[config.mk]
export PLATFORM = asap7
export DESIGN_NAME = setscore_ctrl
export DESIGN_NICKNAME = d
export VERILOG_FILES = /design/src/rtl/pong_pkg.sv /design/src/rtl/btn_conditioner.sv /design/src/rtl/setscore_ctrl.sv
export SDC_FILE = /design/constraint.sdc
export NUM_CORES = 1
export LEC_CHECK = 0
export BUFFER_PORTS_ARGS = -buffer_cell BUFx2_ASAP7_75t_R
export CORE_MARGIN = 1
export CORE_UTILIZATION = 56
export CORNER = TC
export CTS_CLUSTER_SIZE = 30
export DETAILED_ROUTE_END_ITERATION = 8
export PLACE_DENSITY = 0.83
export SLEW_MARGIN = 0
export SYNTH_ARGS = -nofsm -noshare
export SYNTH_HDL_FRONTEND = slang
export SYNTH_HIERARCHICAL = 1
export SYNTH_MINIMUM_KEEP_SIZE = 0
export SYNTH_SLANG_ARGS = --single-unit
[constraint.sdc]
# times in ps, capacitances in fF
create_clock -name clk -period 280 [get_ports clk]
set_input_delay 42 -clock clk [delete_from_list [all_inputs] [get_ports clk]]
set_output_delay 42 -clock clk [all_outputs]
set_load 2 [all_outputs]
[src/rtl/pong_pkg.sv]
// Shared definitions for the Pong set-score front end: state encoding,
// score width and the default timing constants for a 100 MHz clock.
package pong_pkg;

    typedef enum logic {
        SETUP = 1'b0,
        PLAY  = 1'b1
    } state_e;

    localparam int SCORE_W = 5;

    localparam int DEF_MIN_SCORE     = 1;
    localparam int DEF_MAX_SCORE     = 21;
    localparam int DEF_DEFAULT_SCORE = 5;

    localparam int DEF_DEBOUNCE      = 1_000_000;
    localparam int DEF_REPEAT_DELAY  = 50_000_000;
    localparam int DEF_REPEAT_PERIOD = 15_000_000;

endpackage

[src/rtl/btn_conditioner.sv]
// One push-button front end: 2-flop synchroniser, debounce counter, rising-edge
// step pulse and optional hold-to-repeat. step_o is a registered one-cycle pulse.
module btn_conditioner
    import pong_pkg::*;
#(
    parameter int DEBOUNCE      = DEF_DEBOUNCE,
    parameter bit REPEAT_EN     = 1'b1,
    parameter int REPEAT_DELAY  = DEF_REPEAT_DELAY,
    parameter int REPEAT_PERIOD = DEF_REPEAT_PERIOD
) (
    input  logic clk,
    input  logic reset,
    input  logic btn_i,
    input  logic rearm_i,
    output logic step_o
);

    localparam int RPT_MAX = (REPEAT_DELAY > REPEAT_PERIOD) ? REPEAT_DELAY : REPEAT_PERIOD;
    localparam int DB_W    = $clog2(DEBOUNCE) + 1;
    localparam int RPT_W   = $clog2(RPT_MAX) + 1;

    localparam logic [DB_W-1:0]  DB_LAST     = DB_W'(DEBOUNCE - 1);
    localparam logic [RPT_W-1:0] DELAY_LAST  = RPT_W'(REPEAT_DELAY - 1);
    localparam logic [RPT_W-1:0] PERIOD_LAST = RPT_W'(REPEAT_PERIOD - 1);

    logic             sync1_q, sync1_d;
    logic             sync2_q, sync2_d;
    logic             db_q, db_d;
    logic [DB_W-1:0]  db_cnt_q, db_cnt_d;
    logic [RPT_W-1:0] rpt_cnt_q, rpt_cnt_d;
    logic             rpt_phase_q, rpt_phase_d;
    logic             muted_q, muted_d;
    logic             step_q, step_d;

    always_comb begin
        sync1_d     = btn_i;
        sync2_d     = sync1_q;
        db_d        = db_q;
        db_cnt_d    = '0;
        rpt_cnt_d   = rpt_cnt_q;
        rpt_phase_d = rpt_phase_q;
        step_d      = 1'b0;

        if (sync2_q != db_q) begin
            if (db_cnt_q == DB_LAST) begin
                db_d   = sync2_q;
                step_d = sync2_q;
            end else begin
                db_cnt_d = db_cnt_q + 1'b1;
            end
        end

        // Repeat timing restarts from zero on the cycle the level first goes high.
        if (!db_q) begin
            rpt_cnt_d   = '0;
            rpt_phase_d = 1'b0;
        end else if (REPEAT_EN) begin
            if (rpt_cnt_q == (rpt_phase_q ? PERIOD_LAST : DELAY_LAST)) begin
                rpt_cnt_d   = '0;
                rpt_phase_d = 1'b1;
                step_d      = !(muted_q || rearm_i);
            end else begin
                rpt_cnt_d = rpt_cnt_q + 1'b1;
            end
        end

        // A button held through a state change stays silent until released.
        muted_d = db_q && (muted_q || rearm_i);
    end

    always_ff @(posedge clk) begin
        if (reset) begin
            sync1_q     <= 1'b0;
            sync2_q     <= 1'b0;
            db_q        <= 1'b0;
            db_cnt_q    <= '0;
            rpt_cnt_q   <= '0;
            rpt_phase_q <= 1'b0;
            muted_q     <= 1'b0;
            step_q      <= 1'b0;
        end else begin
            sync1_q     <= sync1_d;
            sync2_q     <= sync2_d;
            db_q        <= db_d;
            db_cnt_q    <= db_cnt_d;
            rpt_cnt_q   <= rpt_cnt_d;
            rpt_phase_q <= rpt_phase_d;
            muted_q     <= muted_d;
            step_q      <= step_d;
        end
    end

    assign step_o = step_q;

endmodule

[src/rtl/setscore_ctrl.sv]
// SET SCORE screen sequencer: conditions up/down/ok, keeps the target score in
// [MIN_SCORE, MAX_SCORE] with wrap-around, and steps SETUP <-> PLAY.
module setscore_ctrl
    import pong_pkg::*;
#(
    parameter int MIN_SCORE     = DEF_MIN_SCORE,
    parameter int MAX_SCORE     = DEF_MAX_SCORE,
    parameter int DEFAULT_SCORE = DEF_DEFAULT_SCORE,
    parameter int DEBOUNCE      = DEF_DEBOUNCE,
    parameter int REPEAT_DELAY  = DEF_REPEAT_DELAY,
    parameter int REPEAT_PERIOD = DEF_REPEAT_PERIOD
) (
    input  logic               clk,
    input  logic               reset,
    input  logic               btn_up,
    input  logic               btn_down,
    input  logic               btn_ok,
    input  logic               game_over,
    output logic [SCORE_W-1:0] target_score,
    output logic               show_setscore,
    output logic               in_play,
    output logic               game_start
);

    localparam logic [SCORE_W-1:0] MIN_S = SCORE_W'(MIN_SCORE);
    localparam logic [SCORE_W-1:0] MAX_S = SCORE_W'(MAX_SCORE);
    localparam logic [SCORE_W-1:0] DEF_S = SCORE_W'(DEFAULT_SCORE);

    state_e             state_q, state_d;
    logic [SCORE_W-1:0] score_q, score_d;
    logic               show_q, show_d;
    logic               play_q, play_d;
    logic               start_q, start_d;
    logic               up_step, down_step, ok_step;
    logic               rearm;

    btn_conditioner #(
        .DEBOUNCE     (DEBOUNCE),
        .REPEAT_EN    (1'b1),
        .REPEAT_DELAY (REPEAT_DELAY),
        .REPEAT_PERIOD(REPEAT_PERIOD)
    ) u_up (
        .clk    (clk),
        .reset  (reset),
        .btn_i  (btn_up),
        .rearm_i(rearm),
        .step_o (up_step)
    );

    btn_conditioner #(
        .DEBOUNCE     (DEBOUNCE),
        .REPEAT_EN    (1'b1),
        .REPEAT_DELAY (REPEAT_DELAY),
        .REPEAT_PERIOD(REPEAT_PERIOD)
    ) u_down (
        .clk    (clk),
        .reset  (reset),
        .btn_i  (btn_down),
        .rearm_i(rearm),
        .step_o (down_step)
    );

    btn_conditioner #(
        .DEBOUNCE     (DEBOUNCE),
        .REPEAT_EN    (1'b0),
        .REPEAT_DELAY (REPEAT_DELAY),
        .REPEAT_PERIOD(REPEAT_PERIOD)
    ) u_ok (
        .clk    (clk),
        .reset  (reset),
        .btn_i  (btn_ok),
        .rearm_i(rearm),
        .step_o (ok_step)
    );

    always_comb begin
        state_d = state_q;
        score_d = score_q;
        start_d = 1'b0;

        case (state_q)
            SETUP: begin
                if (ok_step) begin
                    state_d = PLAY;
                    start_d = 1'b1;
                end else if (up_step && !down_step) begin
                    score_d = (score_q >= MAX_S) ? MIN_S : score_q + 1'b1;
                end else if (down_step && !up_step) begin
                    score_d = (score_q <= MIN_S) ? MAX_S : score_q - 1'b1;
                end
            end
            PLAY: begin
                if (game_over) begin
                    state_d = SETUP;
                end
            end
            default: state_d = SETUP;
        endcase

        show_d = (state_d == SETUP);
        play_d = (state_d == PLAY);
        rearm  = (state_d != state_q);
    end

    always_ff @(posedge clk) begin
        if (reset) begin
            state_q <= SETUP;
            score_q <= DEF_S;
            show_q  <= 1'b1;
            play_q  <= 1'b0;
            start_q <= 1'b0;
        end else begin
            state_q <= state_d;
            score_q <= score_d;
            show_q  <= show_d;
            play_q  <= play_d;
            start_q <= start_d;
        end
    end

    assign target_score  = score_q;
    assign show_setscore = show_q;
    assign in_play       = play_q;
    assign game_start    = start_q;

endmodule

==> results.cfg, run 1 <==
[min_path]
hold-path-endpoint = u_down/step_o
hold_start = reset
min_path_cells = 3
hold_class = input pin to register

[yosys]
syn_area_sq_um = 95.4
synth_cell_types = 35
synth_area_leaders = DFFHQNx1, AND3x1, NAND2x1
synthCells = 711
synth_fp_nets = 717
yosys.area.top_type = DFFHQNx1
yosysSeqAreaShare = 0.431
synthTopCellsByCount = DFFHQNx1, AND3x1, NAND2x1
avgSynthCellArea_sq_um = 0.134
ys_ff_latch = 141
yosysMostFrequentCell = DFFHQNx1
async_flop_share = 0
synth.yosys.warnings = 35
ys.flop_type = DFFHQNx1
netlist.area_leader.share = 0.431

[timing]
timing.fmax_mhz = 3300
hold_viol = 0
tns_ps = -296
tightest_slew_ps = 69.2
final.min_clock_period_ps = 303
min_period_over_period = 1.08
setup_slack_ps = -23.4
slew_headroom = 0.784
slew_viol_final = 0
setup_viol = 44
rsz0062_at_grt = true
skew_ps = 5.15

[floorplan]
die_width_microns = 15.1
io_pins = 14
start_util = 0.566
core.rowCount = 48
fp.dieH_microns = 15.1
core-area_sq_um = 169
die-area_sq_um = 227

[setup_path]
cp_data_arrival_time_ps = 373
reg2regPathDepth = 5
crit_path_max_fanout = 7
cp_cell_sequence = OR5x1, OR5x2, OR3x1, XOR2x2, AND2x2
critPathBufInv = 0
crit_path_top_delay_cell = OR5x2
setup.worst_path.end_class = register
path_class = register to register
r2r-end = u_up/rpt_cnt_q[22]
max_stage_delay_ps = 73
crit_path_start_kind = register
crit_family = simple AND/OR/NAND/NOR gates
rr_startpoint = u_up/rpt_cnt_q[4]
r2r_slack_ps = -23
worstPathRequired_ps = 350

[clocking]
cts-root-buf = BUFx4
cts_sinks = 141
insertion_delay_ps = 84
clock_tree.buffer_depth = 2
numCtsBuffers = 17
cts.clk_slew.worst_paths_ps = 15
htreeDepth = 4
cts_tree = done

[detailed_routing]
vias = 7041
drcViolationCount = 0
routed_wl_microns = 1740
drtPass1Iterations = 4
drtIter0Drc = 151
via_per_inst = 7.10
postRouteAntennaNets = 0
wl_per_cell_microns = 1.75

[placed_design]
place_area_sq_um = 108
dp_hpwl_microns = 1200
gp_congestion = 0.582
dp.cells = 917
io_buffers = 13

[cells_and_area]
drive_gt1_frac = 0.400
diodes = 0
final_core_util = 0.707
syn_to_final_growth_pct = 25.0
final_cells = 992
stdcell_area_sq_um = 119
nets = 890

[global_route]
grt_max_degree = 17
grt_overflow_total = 0
grt_pass1_wl_microns = 2900
grt_pass1_vias = 6688
gr-usage-all-layers = 0.0950

[pwr]
power_mw = 1.27
p_comb_frac = 0.020
p_seq_frac = 0.474
powerDensity_nw_per_um2 = 10700
irDropWorstVdd_uv = 5700
swShare = 0.198
leakage_nw = 133
p_switching_mw = 0.251
pwr-share-clk = 0.505
p_int_mw = 1.02

[status]
status = finished with violations
violations = setup timing

[job]
cap_violations = 0
==> worst min-delay path, delay by kind of cell <==
| kind | cells | cell delay, ps |
|---|---|---|
| buffers and inverters | 2 | 46 |
| AO/OA/AOI/OAI | 1 | 14 |
==> cell usage in the layout, fill, tap and decap left out, types with 11 or more instances in the layout <==
| cell type | n |
|---|---|
| AND2x2 | 27 |
| AND2x4 | 11 |
| AND3x1 | 79 |
| BUFx10 | 20 |
| BUFx2 | 22 |
| BUFx3 | 135 |
| BUFx6f | 18 |
| DFFHQNx1 | 139 |
| INVx1 | 54 |
| NAND2x1 | 75 |
| OA211x2 | 23 |
| OA21x2 | 11 |
| OAI21x1 | 31 |
| OR2x2 | 29 |
| OR3x1 | 59 |
| OR4x1 | 37 |
| OR5x1 | 21 |
| XOR2x2 | 23 |
==> power groups by stage <==
| stage | sequential, mW | clock, mW | combinational, mW |
|---|---|---|---|
| 6_report | 0.602 | 0.642 | 0.0260 |
| 5_1_grt | 0.601 | 0.667 | 0.0271 |
| 4_1_cts | 0.603 | 0.645 | 0.0229 |
| 3_5_place_dp | 0.621 | 0 | 0.0195 |
| 3_3_place_gp | 0.621 | 0 | 0.0191 |
| 2_1_floorplan | 0.621 | 0 | 0.0131 |
==> cell type report <==
type / instances / area [sq um]
tap: 96 / 2.80
fill: 723 / 49.4
timing repair buffer: 175 / 16.2
clock buffer: 26 / 5.37
multi-input combinational: 492 / 50.8
inverter: 57 / 2.55
clock inverter: 5 / 0.423
sequential: 141 / 41.1
==> kinds of logic (layout without fill, tap and decap cells) <==
family	count (synthesis)	count (layout)	synth area share
AOI/OAI and AO/OA	88	89	0.109
buffers and inverters	80	263	0.0481
DFF	141	141	0.431
xor gates and xnor gates	30	30	0.0506
and+or+nand+nor	372	373	0.362
==> repair_timing <==
item                                    CTS  global route
hold buffers                              8             0
endpoints found under the setup margin   62            77
gates cloned                              3             0
endpoints found under the hold margin     8             0
pin swaps                                45            30
setup buffers                            20            14
resized for setup                        20            15
==> state kept, by name, summed over array words and instances, names as in the netlist, 5 cells and up <==
signal / flops
target_score: 5
u_down/db_cnt_q: 21
u_down/rpt_cnt_q: 27
u_ok/db_cnt_q: 21
u_up/db_cnt_q: 21
u_up/rpt_cnt_q: 27
==> metal layers <==
layer  vias up  wire length [microns]  GRT usage
M1        2847                      -          -
M2        3777                    666      0.205
M3         381                    926      0.206
M4          32                    121     0.0266
M5           4                     20     0.0210
M6           0                      4          0
M7           -                      0          0
==> metrics by stage <==
step	hold slack (ps)	setup slack, ps
final	8.69	-23.4
after global placement	49.5	-45.5
after floorplan	36.7	-30.7
after detailed placement	49.3	-49.5
after global routing	5.34	-29.2
after CTS	6.35	-24.9
==> worst max-delay path by stage <==
stage / from / endpoint / slack (ps) / depth (start not counted)
2_1_floorplan: u_down/rpt_cnt_q[0] / u_down/rpt_cnt_q[18] / -31 / 6
3_3_place_gp: u_down/rpt_cnt_q[2] / u_down/rpt_cnt_q[15] / -46 / 6
3_5_place_dp: u_down/rpt_cnt_q[2] / u_down/rpt_cnt_q[15] / -49 / 6
4_1_cts: u_up/rpt_cnt_q[0] / u_up/rpt_cnt_q[20] / -25 / 5
5_1_grt: u_up/rpt_cnt_q[2] / u_up/rpt_cnt_q[20] / -29 / 5
6_report: u_up/rpt_cnt_q[4] / u_up/rpt_cnt_q[22] / -23 / 5
Note: power is estimated with default switching activity, not from simulation.
==> run 2: changes to the inputs <==
Settings changed: REMOVE_ABC_BUFFERS set to 1.
==> run 2 against run 1 <==
The flow still finishes with violations (setup timing). Count of clock-buffer cells in the layout increased by 3. Critical path depth increased by 1. Sequential share of layout area about the same. Final cell count increased by 0.10%. Flip-flop and latch count unchanged. Global-route usage decreased by 0.097 points. Clock skew increased by 0.45 ps. Routed wire length increased by 3.5%. Power increased by 4.2%. Design area about the same. Critical path type unchanged. Largest power group unchanged.
==> results.cfg, run 2 (synthesis results as in run 1) <==
[status]
status = finished with violations
violations = setup timing

[clocking]
htreeDepth = 4
clock_tree.buffer_depth = 2
insertion_delay_ps = 84
cts_tree = done
numCtsBuffers = 17
cts-root-buf = BUFx4
cts.clk_slew.worst_paths_ps = 15
cts_sinks = 141

[timing]
timing.fmax_mhz = 3350
setup_viol = 37
rsz0062_at_grt = true
tns_ps = -214
skew_ps = 5.60
slew_viol_final = 0
final.min_clock_period_ps = 298
hold_viol = 0
setup_slack_ps = -18.4
tightest_slew_ps = 73.8
min_period_over_period = 1.07
slew_headroom = 0.770

[job]
cap_violations = 0

[setup_path]
crit_path_start_kind = register
worstPathRequired_ps = 349
crit_family = simple AND/OR/NAND/NOR gates
crit_path_start = u_down/rpt_cnt_q[0]
crit_path_max_fanout = 6
critPathBufInv = 1
cp_data_arrival_time_ps = 367
crit_path_frequent_cell = OR5x1
crit_path_top_delay_cell = OR5x1
cp_cell_sequence = OR5x1, OR5x1, BUFx6f, OR3x1, XOR2x2, AND2x2
setup.worst_path.end_class = register
max_stage_delay_ps = 57
path_class = register to register
rr_startpoint = u_down/rpt_cnt_q[0]

[floorplan]
die-area_sq_um = 227
start_util = 0.566
die_width_microns = 15.1
fp.dieH_microns = 15.1
core-area_sq_um = 169
io_pins = 14
core.rowCount = 48

[detailed_routing]
drcViolationCount = 0
wl_per_cell_microns = 1.81
drtIter0Drc = 150
postRouteAntennaNets = 0
vias = 7202
drtPass1Iterations = 4
via_per_inst = 7.25
routed_wl_microns = 1800

[global_route]
grt_max_degree = 17
grt_overflow_total = 0
gr-usage-all-layers = 0.0941
grt_pass1_vias = 6576
grt_pass1_wl_microns = 2860

[pwr]
p_seq_frac = 0.455
leakage_nw = 132
p_switching_mw = 0.251
p_comb_frac = 0.019
p_int_mw = 1.07
power_mw = 1.32
pwr-share-clk = 0.525
powerDensity_nw_per_um2 = 11100
swShare = 0.189
irDropWorstVdd_uv = 5620

[cells_and_area]
reg_top3 = u_down/rpt_cnt_q x27, u_up/rpt_cnt_q x27
final_core_util = 0.708
syn_to_final_growth_pct = 25.1
stdcell_area_sq_um = 119
drive_gt1_frac = 0.400
diodes = 0
final_common_cell = BUFx3
nets = 890
final_cell_mix = BUFx3, DFFHQNx1, AND3x1

[min_path]
hold_class = input pin to register
hold_start = reset

[placed_design]
place_area_sq_um = 108
dp_hpwl_microns = 1220
gp_congestion = 0.594
io_buffers = 13
-- run 2: power by group through the flow --
| stage | sequential [mW] | clock [mW] | combinational (mW) |
|---|---|---|---|
| after global routing | 0.601 | 0.715 | 0.0267 |
| after CTS | 0.603 | 0.696 | 0.0222 |
| final | 0.602 | 0.695 | 0.0257 |
| after global placement | 0.621 | 0 | 0.0196 |
| after detailed placement | 0.621 | 0 | 0.0201 |
| after floorplan | 0.622 | 0 | 0.0108 |
-- run 2: worst paths after layout --
kind | to | slack [ps] | cells after the start
setup / recovery | u_down/rpt_cnt_q[20] | -18 | 6
hold / removal | u_up/step_o | 10 | 3
setup reg to reg | u_down/rpt_cnt_q[20] | -18 | 6
hold reg to reg | u_up/sync2_q | 47 | 1
-- run 2: area by class of cell --
type	instances	area, sq um
Sequential cell	141	41.1
Multi-Input combinational cell	494	51.0
Clock buffer	29	6.12
Fill cell	672	49.3
Clock inverter	3	0.248
Timing Repair Buffer	173	15.5
Inverter	57	2.55
Tap cell	96	2.80
-- run 2: tightest hold or removal path: cells and delay by family --
kind                   cells  cell delay [ps]
buffers and inverters      2               47
AOI/OAI and AO/OA          1               15
-- run 2: stage by stage --
step           cells  worst slack (ps)  hold WS, ps
2_1_floorplan    688             -54.1         36.7
3_3_place_gp     916             -18.6         48.9
3_5_place_dp     916             -24.3         50.0
4_1_cts          968             -21.0         8.22
5_1_grt          993             -25.4         6.40
6_report         993             -18.4         9.97
-- run 2: what timing repair did --
action / in CTS / in global routing
gates resized for setup: 6 / 26
endpoints found under the hold margin: 9 / 0
hold buffers: 8 / 0
pin swaps: 41 / 50
setup buffers: 10 / 23
gates cloned: 2 / 4
endpoints found under the setup margin: 77 / 81
-- run 2: layer usage --
metal,GRT usage,up-vias,routed length (microns)
M3,0.206,389,958
M4,0.0263,47,120
M6,0,0,0
M5,0.0250,0,48
M7,0,-,0
M1,-,2850,-
M2,0.198,3916,672
==> run 3: changes to the inputs <==
Settings changed: ABC_AREA set to 1, CORE_UTILIZATION 56 to 57, CTS_CLUSTER_SIZE 30 to 25.
==> run 3 against run 2 <==
The flow now finishes without violations. Setup slack better by 30 ps. Critical endpoint is now u_up/rpt_cnt_q[19]. Largest power group unchanged. Clock power about the same. Utilization fell by 5.8 points. Global-route usage shrank 1.2 points. Flip-flop and latch count unchanged. Highest routed layer unchanged. Design area up 8.9%.
==> results.cfg, run 3 <==
[cells_and_area]
final_cells = 1094
final_common_cell = NOR2x1
final_core_util = 0.649
reg_top3 = u_down/rpt_cnt_q x27, u_up/rpt_cnt_q x27
fillers = 977
drive_gt1_frac = 0.280
nets = 984
syn_to_final_growth_pct = 11.0
stdcell_area_sq_um = 130
final_cell_mix = NOR2x1, DFFHQNx1, NAND2x1
diodes = 0

[floorplan]
core-area_sq_um = 200
start_util = 0.585
die-area_sq_um = 267
fp.dieH_microns = 16.3
io_pins = 14
die_width_microns = 16.3
core.rowCount = 52

[placed_design]
gp_congestion = 0.547
place_area_sq_um = 123
dp_slack_ps = 9.00
dp_hpwl_microns = 1290
dp.cells = 1055
io_buffers = 13

[pwr]
irDropWorstVdd_uv = 4950
p_comb_frac = 0.011
p_seq_frac = 0.458
swShare = 0.189
pwr-share-clk = 0.531
p_int_mw = 1.06
powerDensity_nw_per_um2 = 10100
leakage_nw = 123
p_switching_mw = 0.248

[detailed_routing]
routed_wl_microns = 1690
m3_length_microns = 868
drcViolationCount = 0
via_per_inst = 6.31
wl_per_cell_microns = 1.54
vias = 6902
drtPass1Iterations = 3
m4_length_microns = 78
drt-m2-wl_microns = 718
drtIter0Drc = 78
postRouteAntennaNets = 0
top_layer_used = M5

[timing]
setup_slack_ps = 11.9
tightest_slew_ps = 118
rsz0062_at_grt = false
slew_viol_final = 0
slew_headroom = 0.631
min_period_over_period = 0.958
skew_ps = 5.40
hold_viol = 0
final.min_clock_period_ps = 268
timing.fmax_mhz = 3730
setup_viol = 0

[setup_path]
r2r_slack_ps = 12
setup.worst_path.end_class = register
cp_data_arrival_time_ps = 335
crit_path_max_fanout = 9
path_class = register to register
crit_path_start = u_up/rpt_cnt_q[4]
rr_startpoint = u_up/rpt_cnt_q[4]
reg2regPathDepth = 8
worstPathRequired_ps = 347
crit_path_start_kind = register

[clocking]
htreeDepth = 4
cts-root-buf = BUFx4
cts_sinks = 141
cts_tree = done
insertion_delay_ps = 83
numCtsBuffers = 17
clock_tree.buffer_depth = 2
cts.clk_slew.worst_paths_ps = 15

[min_path]
hold_start = game_over
hold_class = input pin to register
min_path_cells = 4

[yosys]
yosys.area.top_type = DFFHQNx1
synthTopCellsByCount = NOR2x1, DFFHQNx1, NAND2x1
synth_cell_types = 36
async_flop_share = 0
syn_area_sq_um = 117
synth.yosys.warnings = 35
synth_area_leaders = DFFHQNx1, NOR2x1, NAND2x1
synthCells = 913
yosysMostFrequentCell = NOR2x1
yosysSeqAreaShare = 0.351
ys_ff_latch = 141
avgSynthCellArea_sq_um = 0.128
ys.flop_type = DFFHQNx1
netlist.area_leader.share = 0.351

[global_route]
gr-usage-all-layers = 0.0820
grt_overflow_total = 0
grt_pass1_wl_microns = 2920
grt_pass1_vias = 6714
grt_max_degree = 20

[status]
status = finished, final reports clean

[job]
cap_violations = 0
## run 3: cell families after synthesis
logic type      synth area share
compound gates             0.113
xor+xnor                  0.0796
buf+inv                   0.0618
flops                      0.351
simple gates               0.394
## run 3: worst max-delay path, stage by stage (launching register included)
cell      delay [ps]
DFFHQNx1          68
NOR2x1            25
AND3x2            29
NAND2x1           16
NOR2x1            21
AOI21x1           19
BUFx3             33
INVx4             20
AOI21x1           16
## run 3: stage by stage
step                hold WS, ps  TNS (ps)  power [mW]
floorplan                  36.7      -995       0.628
global placement           49.1         0       0.632
detailed placement         49.6         0       0.633
CTS                      0.0699         0        1.32
global route              0.566         0        1.34
finish                     2.82         0        1.31
## run 3: power by group through the flow
| stage | sequential [mW] | combinational, mW | clock [mW] |
|---|---|---|---|
| 4_1_cts | 0.601 | 0.0142 | 0.704 |
| 2_1_floorplan | 0.620 | 0.00752 | 0 |
| 3_5_place_dp | 0.620 | 0.0125 | 0 |
| 6_report | 0.601 | 0.0140 | 0.698 |
| 5_1_grt | 0.600 | 0.0148 | 0.724 |
| 3_3_place_gp | 0.620 | 0.0124 | 0 |
## run 3: final cells by class
class                      instances  area (sq um)  share of cell area
tap                              104          3.03              0.0233
multi-input combinational        638          68.8               0.529
inverter                         123          5.77              0.0444
timing repair buffer              57          4.87              0.0375
clock buffer                      28          6.07              0.0467
clock inverter                     3         0.292             0.00224
sequential                       141          41.1               0.316
## run 3: path summary, 6_finish.rpt
path,endpoint
min,in_play
min reg2reg,u_down/sync2_q
max reg2reg,u_up/rpt_cnt_q[19]
max,u_up/rpt_cnt_q[19]
## run 3: metal layers
metal | GRT usage | vias up
M1 | - | 2980
M2 | 0.186 | 3748
M3 | 0.172 | 152
M4 | 0.0207 | 22
M5 | 0.0177 | 0
M6 | 0 | 0
M7 | 0 | -
## run 3: what timing repair did
| action | 4_1_cts | 5_1_grt |
|---|---|---|
| endpoints found under the hold margin | 7 | 0 |
| resized for setup | 0 | 1 |
| setup buffers | 0 | 1 |
| setup endpoints to repair | 0 | 5 |
| hold buffers | 7 | 0 |
